===== config.mk =====
export PLATFORM = ihp-sg13g2
export DESIGN_NAME = layer_mixer
export DESIGN_NICKNAME = d
export VERILOG_FILES = /design/src/rtl/layer_mixer.sv
export SDC_FILE = /design/constraint.sdc
export NUM_CORES = 1
export LEC_CHECK = 0
export ABC_AREA = 1
export BUFFER_PORTS_ARGS = -buffer_cell sg13g2_buf_1
export CELL_PAD_IN_SITES_DETAIL_PLACEMENT = 1
export CELL_PAD_IN_SITES_GLOBAL_PLACEMENT = 1
export CORE_MARGIN = 22
export CORE_UTILIZATION = 40
export CTS_CLUSTER_DIAMETER = 150
export DETAILED_ROUTE_END_ITERATION = 6
export PLACE_DENSITY = 0.77
export SLEW_MARGIN = 30
export SYNTH_ARGS = -nofsm -noshare
export SYNTH_HDL_FRONTEND = slang
export SYNTH_SLANG_ARGS = --single-unit

===== constraint.sdc =====
create_clock -name CLOCK_50 -period 1.07 [get_ports CLOCK_50]
set_input_delay 0.214 -clock CLOCK_50 [delete_from_list [all_inputs] [get_ports CLOCK_50]]
set_output_delay 0.214 -clock CLOCK_50 [all_outputs]
set_load 0.005 [all_outputs]

===== src/rtl/layer_mixer.sv =====
// N-layer priority pixel compositor with per-frame layer-0 overlap detection.
// Optional macro LAYER_MIXER_BLEND_EN averages the two highest-priority opaque layers.
module layer_mixer #(
  parameter int NUM_LAYERS = 4,
  parameter int COLOR_W = 8,
  parameter int WIDTH = 640,
  parameter int HEIGHT = 480,
  parameter logic [3*COLOR_W-1:0] BG_COLOR = 24'h4169E1
) (
  input  logic                              CLOCK_50,
  input  logic                              reset,
  input  logic [9:0]                        x,
  input  logic [8:0]                        y,
  input  logic [NUM_LAYERS*3*COLOR_W-1:0]   layer_rgb,
  input  logic [NUM_LAYERS-1:0]             layer_hit,
  input  logic [NUM_LAYERS-1:0]             layer_en,
  output logic [COLOR_W-1:0]                r,
  output logic [COLOR_W-1:0]                g,
  output logic [COLOR_W-1:0]                b,
  output logic [2:0]                        top_layer,
  output logic                              frame_done,
  output logic                              collision,
  output logic [7:0]                        collision_frames
);

  localparam int PIX_W = 3 * COLOR_W;
  localparam logic [2:0] BG_IDX = 3'(NUM_LAYERS);
  localparam logic [9:0] X_END  = 10'(WIDTH);
  localparam logic [9:0] X_LAST = 10'(WIDTH - 1);
  localparam logic [8:0] Y_END  = 9'(HEIGHT);
  localparam logic [8:0] Y_LAST = 9'(HEIGHT - 1);

  logic                  s1_valid_r;
  logic [9:0]            s1_x_r;
  logic [8:0]            s1_y_r;
  logic [9:0]            prev_x_r;
  logic [8:0]            prev_y_r;
  logic [NUM_LAYERS*PIX_W-1:0] s1_rgb_r;
  logic [NUM_LAYERS-1:0] s1_eff_r;
  logic                  acc_r;
  logic [PIX_W-1:0]      rgb_r;

  logic [2:0]            win_s;
  logic                  any_s;
  logic [PIX_W-1:0]      win_rgb_s;
  logic [PIX_W-1:0]      mix_s;
  logic                  visible_s;
  logic                  overlap_s;
  logic                  frame_end_s;
  logic                  frame_hit_s;

  // Lowest enabled opaque index wins; the loop runs downward so index 0 is taken last.
  always_comb begin
    win_s     = BG_IDX;
    any_s     = 1'b0;
    win_rgb_s = '0;
    for (int i = NUM_LAYERS - 1; i >= 0; i--) begin
      if (s1_eff_r[i]) begin
        win_s     = 3'(i);
        any_s     = 1'b1;
        win_rgb_s = s1_rgb_r[i*PIX_W +: PIX_W];
      end else begin
        win_s     = win_s;
      end
    end
  end

`ifdef LAYER_MIXER_BLEND_EN
  logic             has_sec_s;
  logic [PIX_W-1:0] sec_rgb_s;

  function automatic logic [COLOR_W-1:0] chan_avg(input logic [COLOR_W-1:0] a,
                                                  input logic [COLOR_W-1:0] c);
    logic [COLOR_W:0] sum;
    sum = {1'b0, a} + {1'b0, c};
    return sum[COLOR_W:1];
  endfunction

  // Runner-up layer: next-lowest set index after the winner.
  always_comb begin
    has_sec_s = 1'b0;
    sec_rgb_s = '0;
    for (int i = NUM_LAYERS - 1; i >= 0; i--) begin
      if (s1_eff_r[i] && (3'(i) != win_s)) begin
        has_sec_s = 1'b1;
        sec_rgb_s = s1_rgb_r[i*PIX_W +: PIX_W];
      end else begin
        has_sec_s = has_sec_s;
      end
    end
  end

  // Colour selection with two-layer averaging.
  always_comb begin
    mix_s = BG_COLOR;
    if (any_s && has_sec_s) begin
      for (int c = 0; c < 3; c++) begin
        mix_s[c*COLOR_W +: COLOR_W] = chan_avg(win_rgb_s[c*COLOR_W +: COLOR_W],
                                               sec_rgb_s[c*COLOR_W +: COLOR_W]);
      end
    end else if (any_s) begin
      mix_s = win_rgb_s;
    end else begin
      mix_s = BG_COLOR;
    end
  end
`else
  // Colour selection, pure opaque priority.
  always_comb begin
    mix_s = BG_COLOR;
    if (any_s) begin
      mix_s = win_rgb_s;
    end else begin
      mix_s = BG_COLOR;
    end
  end
`endif

  // Visibility, overlap and end-of-frame are all judged on stage-1 coordinates.
  always_comb begin
    visible_s   = (s1_x_r < X_END) && (s1_y_r < Y_END);
    overlap_s   = s1_valid_r && visible_s && s1_eff_r[0] &&
                  (|s1_eff_r[NUM_LAYERS-1:1]);
    frame_end_s = s1_valid_r && (s1_x_r == X_LAST) && (s1_y_r == Y_LAST) &&
                  ((s1_x_r != prev_x_r) || (s1_y_r != prev_y_r));
    frame_hit_s = acc_r || overlap_s;
  end

  // Stage 1 capture plus previous-coordinate tracking for held pixels.
  always_ff @(posedge CLOCK_50) begin
    if (reset) begin
      s1_valid_r <= 1'b0;
      s1_x_r     <= 10'd0;
      s1_y_r     <= 9'd0;
      prev_x_r   <= 10'd0;
      prev_y_r   <= 9'd0;
      s1_rgb_r   <= '0;
      s1_eff_r   <= '0;
    end else begin
      s1_valid_r <= 1'b1;
      s1_x_r     <= x;
      s1_y_r     <= y;
      prev_x_r   <= s1_x_r;
      prev_y_r   <= s1_y_r;
      s1_rgb_r   <= layer_rgb;
      s1_eff_r   <= layer_hit & layer_en;
    end
  end

  // Stage 2 output colour and winning index.
  always_ff @(posedge CLOCK_50) begin
    if (reset) begin
      rgb_r     <= BG_COLOR;
      top_layer <= BG_IDX;
    end else if (!s1_valid_r) begin
      rgb_r     <= BG_COLOR;
      top_layer <= BG_IDX;
    end else if (!visible_s) begin
      rgb_r     <= '0;
      top_layer <= BG_IDX;
    end else begin
      rgb_r     <= mix_s;
      top_layer <= any_s ? win_s : BG_IDX;
    end
  end

  // Frame-level collision: final-pixel overlap is folded in before the accumulator clears.
  always_ff @(posedge CLOCK_50) begin
    if (reset) begin
      frame_done       <= 1'b0;
      collision        <= 1'b0;
      collision_frames <= 8'd0;
      acc_r            <= 1'b0;
    end else begin
      frame_done <= frame_end_s;
      if (frame_end_s) begin
        collision <= frame_hit_s;
        acc_r     <= 1'b0;
        if (frame_hit_s && (collision_frames != 8'hFF)) begin
          collision_frames <= collision_frames + 8'd1;
        end else begin
          collision_frames <= collision_frames;
        end
      end else if (overlap_s) begin
        acc_r <= 1'b1;
      end else begin
        acc_r <= acc_r;
      end
    end
  end

  assign r = rgb_r[3*COLOR_W-1 -: COLOR_W];
  assign g = rgb_r[2*COLOR_W-1 -: COLOR_W];
  assign b = rgb_r[COLOR_W-1:0];

endmodule


==> results of run 1 <==
where the power goes:
group          switching [mW]  internal, mW  total [mW]
Combinational           0.509         0.621        1.13
Sequential             0.0697          9.20        9.27
Clock                    2.22          4.48        6.70
Total                    2.80          14.3        17.1
final timing paths:
path                                             to  slack, ns  depth (start not counted)
worst max-delay path            collision_frames[6]      -0.16                         11
worst min-delay path                   s1_rgb_r[21]       0.02                          2
worst min register to register          prev_x_r[6]       0.29                          1
worst max register to register  collision_frames[6]      -0.16                         11
timing repair:
| item | in CTS | in global routing |
|---|---|---|
| hold endpoints to repair | 98 | 14 |
| pin swaps | 9 | 17 |
| setup buffers | 5 | 5 |
| setup endpoints to repair | 34 | 36 |
| hold buffers | 98 | 16 |
| resized for setup | 25 | 38 |
| cloned | 0 | 0 |
layout by cell type, fill, tap and decap left out, types with 7 or more instances in the layout:
cell type and n:
dfrbpq_1 174, a21o_1 10, a22oi_1 14, nand2_1 47
a21oi_1 33, inv_1 44, o21ai_1 34, buf_4 7
buf_2 15, nor2b_1 136, nand3_1 11, nand2b_1 18
buf_8 45, buf_1 248, xnor2_1 16, tiehi 177
buf_16 18, dlygate4sd3_1 114, nor2_2 13, a221oi_1 9
nand2_2 11, nor2_1 35
layout make-up:
type	count	area [µm²]	area share
Timing Repair Buffer	398	4270	0.214
Tie cell	177	1280	0.0643
Inverter	37	223	0.0112
Multi-Input combinational cell	412	3930	0.197
Sequential cell	177	8680	0.434
Clock inverter	15	81.6	0.00409
Clock buffer	49	1500	0.0753
metal layers:
layer	up-vias	global-route usage	part of all wire
Metal1	3295	-	-
Metal3	106	0.117	0.36
Metal2	2740	0.246	0.61
Metal4	0	0.00357	0.031
Metal5	-	0	0
sequential cells by signal (all words and copies together) (netlist names):
register,count
s1_rgb_r,96
rgb_r,24
prev_x_r,10
s1_x_r,10
prev_y_r,9
s1_y_r,9
collision_frames,8
s1_eff_r,4
top_layer,3
acc_r,1
collision,1
frame_done,1
s1_valid_r,1
synthesized netlist by cell type (3+ instances only):
library cell and count:
a21oi_1 38, nand2_1 55, nor2b_1 138, buf_1 29, nand2b_1 18, nand3_1 11, and3_1 4, o21ai_1 34
a22oi_1 14, buf_8 5, a21o_1 10, inv_1 34, a221oi_1 9, xnor2_1 16, nor2_1 43, dfrbpq_1 177
nor2_2 5, nand2_2 3, nor3_1 8
metrics by stage:
step,setup slack (ns),hold WS (ns),power (mW),util
3_3_place_gp,-0.148,0.269,10.1,0.502
4_1_cts,-0.117,0.000688,17.0,0.607
3_5_place_dp,-0.215,0.284,10.1,0.503
5_1_grt,-0.263,-0.0171,17.6,0.623
6_report,-0.158,0.0184,17.1,0.623
2_1_floorplan,0.0395,0.269,9.76,-
cell families after synthesis:
family                    Yosys count
and+or+nand+nor                   289
DFF                               177
AOI/OAI and AO/OA                 106
buffers and inverters              73
xor gates and xnor gates           17
other                               1
worst register-to-register path: cells and delay by family (launching register included):
family	cells	stage delay (ns)
buffers and inverters	2	0.17
and+or+nand+nor	8	0.61
DFF	1	0.18
xor gates and xnor gates	1	0.16
==> results.md, run 1 <==
- The vertical die dimension is about 220 µm.
- The count of nets left with antenna violations once routing finished came out at 0.
- The number of global-route vias before repair came to approximately 6600.
- The floorplan core area is between 30000 and 40000 µm².
- STA classifies the critical path endpoint as a register.
- For the worst-skew pair, the clock arrives at the later sink with an insertion delay of approximately 0.38 ns.
- Pin placement for this block handled 162 I/O pins.
- The effective utilization at floorplan is 0.407.
- The number of buffers added by the clock tree synthesis step is between 40 and 50.
- For this run, the number of Yosys warnings is 1.
- For this design the ratio of total power to cell area is 856 nW/µm².
- The mean cell area of the mapped netlist is between 15 and 20 µm².
- The final reports fail on max-fanout violations, negative setup slack.
- The count of buffers inserted at the top-level ports is 161.
- The critical path is of the reg2reg type.
- In this run, distinct cell masters in the synthesized netlist total 28.
- The number of search-and-repair iterations in the first detailed-routing pass is 4.
- The number of tap cells added at floorplan is 0.
- The buffer type at the clock tree root is buf_8.
- The beginning of the worst hold path is layer_rgb[21].
- The number of antenna violations at the first check in global routing is 0.
- Setup violations remaining at the end of the flow were counted as 28.
- The max-fanout violation count came to 1.
- Traced cell by cell, the critical path runs through buf_2, xnor2_1, nand2_2, nor2_2, nand3_1, nor2_2, nor2b_2, buf_8, nand3_1, nand2_1, nor2_1.
- The netlist area before placement is 13000 µm².
- The share of synthesized area spent on multiplexers is 0.
- The peak clock frequency supported by timing is just over 800 MHz.
- The final routed wirelength across all metal layers is 34400 µm.
- The compound-cell area share of the yosys netlist is 0.0826.
- The type of element launching the critical path is a register.
- Wire segments on Metal3 add up to approximately 12000 µm in the final route.
- The setup TNS is -1.54 ns.
- The sum of buffers and inverters on the critical path is 2.
- TritonCTS built the clock tree.
- The flow ran to the end, but the final reports show violations.
- The via count is 6141.
- In the final layout, the share of cells above drive strength 1 is 0.104.
- The largest net degree at the start of global routing is 17.
- In this design, the stage delay of the slowest critical-path cell is ~0.18 ns.
- For the worst setup path, the data required time is between 1 and 1.5 ns.
- The gate count of the mapped netlist is 663.
- Routability-driven placement finished with a final weighted congestion of approximately 0.54.
- The origin of the worst setup path is s1_y_r[1].
- The final critical-path share of the clock period is 1.15.
- The non-filler instance count after layout is around 1300.
- For the pin with the worst max-slew slack, the measured transition is ~0.22 ns.
- For the final database, setup skew stands at ~0.015 ns.
- After legalization and detailed placement, the total HPWL measured ~22000 µm.
- The final layout net count is 1377.
- The classification of the worst-slack hold path is in2reg.
- The worst vdd rail ir drop is 11.5 mV.
- Measured against its own limit, the worst slew margin works out to 0.911.
- The wire length on Metal4 is about 1100 µm.
- The part of the Yosys area used for sequential elements is 0.665.
- After clock tree synthesis, the clock-pin slew on the worst setup and hold paths is 0.03 ns.
- The final count of pins violating max slew is 0.
- The number of H-tree levels is 5.
- Including well taps, the total number of placed cells is about 1100.
- Counting I/O delays and the setup requirement, the final critical path takes approximately 1.2 ns.
- The antenna diode count is 0.
- The area share of the leading cell type in the synthesized netlist is 0.665.
- The post-detailed-route DRC marker count is 0.
- No sink is reached through more buffers than the 3 on the longest clock path.
- The standard cell with the maximum stage delay on the critical path is dfrbpq_1.
- The leakage component of the power is about 780 nW.
- The global-route wire length before repair is 49200 µm.
- Once layout is done, the placed cells without fillers occupy roughly 20000 µm².
- The total global routing overflow is 0.
- The number of max-cap violations is 0.
- Yosys attributes the largest share of cell area to dfrbpq_1, nor2b_1, nand2_1, a21oi_1, nor2_1.
- The final hold violation count is 0.
- The number of synthesized register bits is between 150 and 200.
- The synthesized-area fraction occupied by xor and xnor cells is 0.0189.
- Of the total synthesized cell area, the portion taken by AND, OR, NAND and NOR gates is 0.191.
- The most used flip-flop cell after synthesis is dfrbpq_1.
- After synthesis, the largest family of logic cells by area is simple AND/OR/NAND/NOR gates.
- For this block, wires on Metal2 add up to between 20000 and 25000 µm.
- The floorplan row count is 47.
- The launching point of the worst reg2reg path is s1_y_r[1].
- Dividing the detail-routed wire length by the instance count gives roughly 27 µm.
- Measured along the x axis, the die boundary spans approximately 220 µm.
- Setup repair after global routing could not meet its margin everywhere.
- The layout overhead on the synthesized area is 53.1%.
- The global routing usage summed across all routing layers is 0.0877.
- The largest total area in the synthesized netlist belongs to dfrbpq_1.
- The data arrival at the endpoint of the critical path is around 1.5 ns.
- The maximum fanout encountered on the critical timing path is 8.
- In this design, the largest share of critical-path delay is due to simple AND/OR/NAND/NOR gates.
- The number of fill cells in the layout is 2035.
- The die covers around 50000 µm².
- Once routing completed, OpenROAD measured the worst setup slack at -0.158 ns.
- The tree built by TritonCTS fans out to ~180 sinks.
- After the first detailed-routing iteration, the DRC count stood at approximately 270.
- After detailed placement, the total cell area comes to 16100 µm².
- Using the TritonRoute via totals, the vias-per-cell ratio works out to ~5.
(Power assumes the default switching activity.)
==> inputs of run 2 (changes only) <==
--- a/config.mk
+++ b/config.mk
@@ -18,3 +18,4 @@
 export SYNTH_ARGS = -nofsm -noshare
 export SYNTH_HDL_FRONTEND = slang
 export SYNTH_SLANG_ARGS = --single-unit
+export TNS_END_PERCENT = 5
==> results.md, run 2 (synthesized netlist as in run 1, its figures left out) <==
- The flow ran to the end, but the final reports show violations.
- The checks that failed: max-fanout violations, negative setup slack.
- The final count of pins violating max slew is 0 (unchanged).
- The peak clock frequency supported by timing is 813 MHz (-0.17%).
- The final layout net count came to 1370 (-0.51%).
- In the layout the commonest cells are buf_1, tiehi, dfrbpq_1, nor2b_1, dlygate4sd3_1.
- The starting DRC count in detailed routing is 292 (+9.0%).
- The clock slew at the register clock pins of the worst setup and hold paths came to 0.03 ns (about the same).
- In this run the worst hold path is classified as in2reg.
- The sum of buffers and inverters on the critical path is 2 (unchanged).
- The setup slack after placement is -0.215 ns (unchanged).
- The register with the most flip-flops in the final layout is s1_rgb_r.
- The largest net degree at the start of global routing is 17 (unchanged).
- Setup repair after global routing could not meet its margin everywhere.
- The final count of negative-setup-slack endpoints is 22 (-21%).
- The die span in x is 225 µm (unchanged).
- The worst setup path is launched from a register.
- The per-cell via count in the routed design is 4.90 (+0.97%).
- The final critical-path share of the clock period is 1.15 (+0.00196).
- The detailed router used layers up to and including Metal4.
- The boundary pin count came to 162 (unchanged).
- The register area is 8680 µm² (unchanged).
- The floorplan row count is 47 (unchanged).
- Grouping stages by cell kind, the critical path spends the most delay in simple AND/OR/NAND/NOR gates.
- The power density over the cells came to 864 nW/µm² (+0.84%).
- The number of nets still failing antenna checks after routing is 0 (unchanged).
- The total number of cells along the worst setup path was 11 (unchanged).
- The clock skew came to 0.00661 ns (-0.00823 ns).
- The placer congestion estimate is 0.536 (unchanged).
- The number of fill cells in the layout is 2049 (+0.69%).
- The global routing usage summed across all routing layers is 0.0875 (-0.000171).
- The number of H-tree levels is 5 (unchanged).
- The capture instance of the worst register-to-register path is collision_frames[6].
- The max-fanout violation count was 1 (unchanged).
- The layout overhead on the synthesized area is 51.6%.
- The number of global-route vias before repair was 6594 (+0.12%).
- The commonest non-fill, non-tap cell in the layout is buf_1.
- The data required time at the worst endpoint is 1.32 ns (about the same).
- The floorplan core area was 32100 µm² (unchanged).
- The antenna diode count is 0 (unchanged).
- The worst setup path is of the reg2reg kind.
- The number of buffers between clock root and the deepest sink is 3 (unchanged).
- The flip-flop count of the largest register, all copies and words added is 96 (unchanged).
- The area used by multi-input combinational logic is 3900 µm² (-0.69%).
- The measured slew at the worst slew-check pin is 0.236 ns (+0.0143 ns).
- The number of search-and-repair iterations in the first detailed-routing pass is 4 (unchanged).
- TritonCTS built the clock tree.
- The vertical die dimension is 225 µm (unchanged).
- The total global routing overflow is 0 (unchanged).
- The maximum fanout encountered on the critical timing path is 5 (-3).
- The worst-case reg-to-reg path depth came to 11 (unchanged).
- The overall power consumption came to 17.1 mW (-0.12%).
- The capturing element type of the critical path is a register.
- The number of max-cap violations is 0 (unchanged).
- The number of sinks driven by the clock tree was 177 (unchanged).
- The wire length on Metal4 is 987 µm (-8.7%).
- The buffer type at the clock tree root is buf_8.
- In this run the worst setup path begins at s1_y_r[1].
- Traced cell by cell, the critical path runs through buf_2, xnor2_1, buf_1, nand2_1, nor2b_1, nor2b_1, nand2_1, nand2_2, nor3_1, nor2b_1, nor2_2.
- The final hold violation count is 0 (unchanged).
- The worst vdd rail ir drop is 10.3 mV (-11%).
- The post-route minimum period was 1.23 ns (+0.00210 ns).
- The half-perimeter wire length of the detailed placement result is 21900 µm (unchanged).
- The relative slew slack is 0.906 (-0.00570).
- The die footprint was 50400 µm² (unchanged).
- The setup TNS is -1.56 ns (-0.0155 ns).
- The standard cell with the maximum stage delay on the critical path is dfrbpq_1.
- The largest registers in the layout are s1_rgb_r: 96 flops, rgb_r: 24 flops.
- The worst stage delay on the critical path is 0.19 ns (about the same).
- The worst register-to-register path begins at s1_y_r[1].
- The ratio of cells with drive above 1 in the final layout came to 0.0954 (-0.00896).
- The number of stages on the worst hold path is 2 (unchanged).
- The post-detailed-route DRC marker count is 0 (unchanged).
- The global-route wire length before repair is 49100 µm (about the same).
- The leakage component of the power came to 785 nW (+0.81%).
- The number of antenna violations at the first check in global routing is 0 (unchanged).
- Following the worst setup path forward leads to its endpoint at collision_frames[6].
- The number of tap cells added at floorplan was 0 (unchanged).
- The length of routed Metal3 wiring came to 12400 µm (+0.32%).
- The effective utilization at floorplan was 0.407 (unchanged).
- The data arrival at the endpoint of the critical path is 1.48 ns (about the same).
- The final routed wirelength across all metal layers is 34300 µm (-0.25%).
- The via count is 6166 (+0.41%).
- The number of buffers added by the clock tree synthesis step is 49 (unchanged).
- The average detailed-routed wire length per instance is 27.3 µm (+0.30%).
- In this run the most critical hold path is launched from layer_en[0].
- The worst-skew pair later-pin latency came to 0.37 ns (about the same).
- The slack of the worst reg-to-reg path came to -0.16 ns (about the same).
- The cell type with the highest occurrence count on the critical path is nor2b_1.
- The routed length on Metal2 is 20900 µm (-0.15%).
- The final setup slack of the worst path is -0.160 ns (-0.00210 ns).
- The count of buffers inserted at the top-level ports is 161 (unchanged).
==> run 2: how the worst min path moves through the flow <==
stage,to,slack (ns)
floorplan,prev_y_r[2],0.27
global placement,prev_y_r[4],0.27
detailed placement,prev_y_r[4],0.28
CTS,s1_rgb_r[51],0.0007
global route,s1_rgb_r[86],-0.0006
finish,s1_eff_r[0],0.02
==> run 2: area by class of cell <==
| class | instances | area share |
|---|---|---|
| clock buffers | 49 | 0.0760 |
| tie cells | 177 | 0.0649 |
| flip-flops and latches | 177 | 0.439 |
| multi-input cells | 412 | 0.197 |
| repair buffers | 391 | 0.208 |
| inverters | 37 | 0.0110 |
| clock inverters | 15 | 0.00413 |
==> run 2: timing repair <==
item | 4_1_cts | 5_1_grt
endpoints found under the setup margin | 34 | 36
hold buffers | 98 | 15
setup buffers | 4 | 0
endpoints found under the hold margin | 98 | 13
resized for setup | 21 | 27
pin swaps | 9 | 6
cloned | 0 | 0
==> run 2: layer usage <==
| layer | track usage | up-vias |
|---|---|---|
| Metal1 | - | 3284 |
| Metal5 | 0 | - |
| Metal3 | 0.117 | 106 |
| Metal4 | 0.00426 | 0 |
| Metal2 | 0.245 | 2776 |
==> run 2: worst reg2reg max path, stage delays in order, from the launching register on <==
cell and delay [ns]:
dfrbpq_1 0.19, buf_2 0.08, xnor2_1 0.16, buf_1 0.12, nand2_1 0.07, nor2b_1 0.06
nor2b_1 0.10, nand2_1 0.07, nand2_2 0.08, nor3_1 0.05, nor2b_1 0.09, nor2_2 0.05
==> run 2: report_power, final <==
group | internal [mW] | switching [mW]
sequential | 9.20 | 0.0702
clock | 4.48 | 2.23
combinational | 0.603 | 0.501
==> run 2: through the flow <==
stage	utilization	hold WS, ns	std cells	area, µm²
after floorplan	-	0.269	839	14300
after global placement	0.502	0.269	1076	16100
after detailed placement	0.503	0.284	1077	16100
after CTS	0.606	0.000688	1243	19400
after global routing	0.617	-0.000577	1258	19800
final	0.617	0.0170	1258	19800
==> inputs of run 3 (changes only) <==
--- a/config.mk
+++ b/config.mk
@@ -7,10 +7,8 @@
 export LEC_CHECK = 0
 export ABC_AREA = 1
 export BUFFER_PORTS_ARGS = -buffer_cell sg13g2_buf_1
-export CELL_PAD_IN_SITES_DETAIL_PLACEMENT = 1
-export CELL_PAD_IN_SITES_GLOBAL_PLACEMENT = 1
 export CORE_MARGIN = 22
-export CORE_UTILIZATION = 40
+export CORE_UTILIZATION = 49
 export CTS_CLUSTER_DIAMETER = 150
 export DETAILED_ROUTE_END_ITERATION = 6
 export PLACE_DENSITY = 0.77
==> results.md, run 3 (synthesized netlist as in run 1, its figures left out) <==
- The run finished, with violations left.
- The final reports fail on max-fanout violations, negative setup slack.
- The worst vdd rail ir drop is 11.4 mV (+11%).
- The overall power consumption was 17.0 mW (-0.52%).
- The final layout net count is 1373 (+0.22%).
- The beginning of the worst hold path is layer_en[3].
- The power density over the cells is 859 nW/µm² (-0.57%).
- The post-detailed-route DRC marker count was 0 (unchanged).
- The top cell types in the final layout, fill and taps aside, are buf_1, tiehi, dfrbpq_1, nor2b_1, dlygate4sd3_1.
- The total global routing overflow is 0 (unchanged).
- The wire length on Metal4 came to 1000 µm (+1.3%).
- The most flop-heavy register is s1_rgb_r.
- The fraction of power consumed by sequential logic is 0.546 (+0.003).
- The count of buffers inserted at the top-level ports is 161 (unchanged).
- The number of fill cells in the layout came to 1008 (-51%).
- The largest net degree at the start of global routing was 17 (unchanged).
- Setup repair after global routing could not meet its margin everywhere.
- The worst-skew pair later-pin latency is 0.37 ns (about the same).
- The per-cell via count in the routed design was 4.87 (-0.63%).
- The net switching share of the total power is 0.159 (-0.00460).
- The post-layout instance area is 19800 µm² (about the same).
- The non-filler instance count after layout is 1261 (+0.24%).
- The final routed wirelength across all metal layers is 30500 µm (-11%).
- The maximum fanout encountered on the critical timing path is 8 (+3).
- STA classifies the critical path startpoint as a register.
- The number of buffers added by the clock tree synthesis step is 49 (unchanged).
- The relative slew slack was 0.906 (about the same).
- The origin of the worst setup path is s1_y_r[2].
- The number of antenna violations at the first check in global routing is 0 (unchanged).
- The layout overhead on the synthesized area came to 51.7% (about the same).
- The length of routed Metal3 wiring is 11200 µm (-9.3%).
- The number of sinks driven by the clock tree is 177 (unchanged).
- The die footprint is 42900 µm² (-15%).
- The data required time at the worst endpoint is 1.31 ns (about the same).
- The measured slew at the worst slew-check pin is 0.235 ns (-0.00107 ns).
- The floorplan row count is 42 (-11%).
- The largest registers in the layout are s1_rgb_r: 96 flops, rgb_r: 24 flops.
- The post-route minimum period is 1.19 ns (-0.0413 ns).
- The number of tap cells added at floorplan was 0 (unchanged).
- The leakage component of the power came to 547 nW (-30%).
- The final count of negative-setup-slack endpoints is 23 (+4.5%).
- The worst setup path is captured at a register.
- The final setup slack of the worst path is -0.118 ns (+0.0413 ns).
- The routed length on Metal2 is 18200 µm (-13%).
- The clock power share was 0.391 (-0.002).
- TritonCTS built the clock tree.
- The switching power is 2.71 mW (-3.3%).
- The max-fanout violation count is 1 (unchanged).
- The peak clock frequency supported by timing was 841 MHz (+3.5%).
- The global-route wire length before repair is 44000 µm (-10%).
- The placed cell area is 16100 µm² (-0.21%).
- The flip-flop count of the largest register, all copies and words added came to 96 (unchanged).
- The half-perimeter wire length of the detailed placement result is 19900 µm (-9.1%).
- The number of nets still failing antenna checks after routing came to 0 (unchanged).
- In this run the clock root is driven by a buf_8.
- The cell internal power dissipation is 14.3 mW (about the same).
- The final hold violation count is 0 (unchanged).
- The die span in x is 207 µm (-7.8%).
- The final count of pins violating max slew came to 0 (unchanged).
- The setup TNS is -1.34 ns (+0.220 ns).
- The number of H-tree levels is 5 (unchanged).
- The average detailed-routed wire length per instance is 24.2 µm (-11%).
- The classification of the worst-slack hold path is in2reg.
- The placed cell count is 1075 (-0.19%).
- The clock skew was 0.00696 ns (+0.000354 ns).
- The worst register-to-register path begins at s1_y_r[2].
- The boundary pin count came to 162 (unchanged).
- The antenna diode count is 0 (unchanged).
- The number of max-cap violations was 0 (unchanged).
- The effective utilization at floorplan is 0.505 (+0.0981).
- The number of global-route vias before repair is 6184 (-6.2%).
- The slack of the worst reg-to-reg path came to -0.12 ns (+0.04 ns).
- The final critical-path share of the clock period is 1.11 (-0.0386).
- The number of buffers between clock root and the deepest sink is 3 (unchanged).
- The critical path in this run is classified as reg2reg.
- The clock slew at the register clock pins of the worst setup and hold paths came to 0.03 ns (about the same).
- The via count was 6142 (-0.39%).
- The vertical die dimension was 207 µm (-7.8%).
- The data arrival at the endpoint of the critical path is 1.43 ns (-0.05 ns).
- The floorplan core area was 25800 µm² (-19%).
- The ratio of cells with drive above 1 in the final layout came to 0.109 (+0.0140).
- The placer congestion estimate came to 0.529 (-1.4%).
- Leaving out fill and tap cells, the most frequent cell in the layout is buf_1.
- The starting DRC count in detailed routing is 307 (+5.1%).
- The global routing usage summed across all routing layers is 0.0920 (+0.00451).
- The combinational cell fraction of total power is 0.063 (-0.002).
- The number of search-and-repair iterations in the first detailed-routing pass is 4 (unchanged).
-- run 3: changes by cell type in the layout (fill, tap and decap cells not counted), moves of 3 or more --
cell	before	now
dfrbpq_2	3	14
nor2_2	11	14
buf_2	13	17
nor3_1	7	0
dfrbpq_1	174	163
inv_2	3	6
buf_4	9	3
nor2_1	37	34
buf_1	246	254
buf_8	43	39
nor3_2	2	9
-- run 3: timing repair --
item | in CTS | in global routing
hold buffers | 98 | 16
gates cloned | 0 | 0
resized for setup | 24 | 35
setup buffers | 3 | 5
endpoints found under the hold margin | 98 | 16
setup endpoints to repair | 28 | 37
pin swaps | 9 | 15
-- run 3: path summary, 6_finish.rpt --
check                                      endpoint  cells after the start
worst max-delay path            collision_frames[5]                     12
worst min-delay path                    s1_eff_r[3]                      2
worst max register to register  collision_frames[5]                     12
worst min register to register          prev_y_r[4]                      1
-- run 3: cell type report --
type	count	area [µm²]	area share
repair buffers	394	4040	0.204
multi-input cells	412	3960	0.200
inverters	37	218	0.0110
tie cells	177	1280	0.0649
flip-flops and latches	177	8700	0.439
clock inverters	15	81.6	0.00413
clock buffers	49	1500	0.0760
-- run 3: layer usage --
metal   track usage  vias to the layer above  part of all wire
Metal1            -                     3287                 -
Metal2        0.257                     2718              0.60
Metal3        0.123                      137              0.37
Metal4      0.00416                        0             0.033
Metal5            0                        -                 0
-- run 3: power by group through the flow --
stage / logic [mW] / registers [mW] / clock network [mW]
after global routing: 1.18 / 9.29 / 6.97
after floorplan: 0.448 / 9.32 / 0
final: 1.08 / 9.28 / 6.64
after CTS: 0.986 / 9.27 / 6.62
after detailed placement: 0.747 / 9.33 / 0
after global placement: 0.735 / 9.32 / 0
-- run 3: stage by stage --
step	worst slack, ns	utilization	hold slack, ns
after floorplan	0.0395	-	0.269
after global placement	-0.102	0.622	0.273
after detailed placement	-0.181	0.622	0.276
after CTS	-0.0904	0.751	0.000470
after global routing	-0.212	0.766	-0.0000275
final	-0.118	0.766	0.0113
-- run 3: worst max-delay path: stages (launching register included) --
cell and delay, ns:
dfrbpq_2 0.19, buf_1 0.07, xnor2_1 0.09, nand2_1 0.09, nor2_2 0.08, nand3_1 0.10
nor2_2 0.08, nor2b_2 0.05, buf_8 0.09, buf_1 0.06, nand3_1 0.03, nand2_1 0.05
nor2_1 0.07
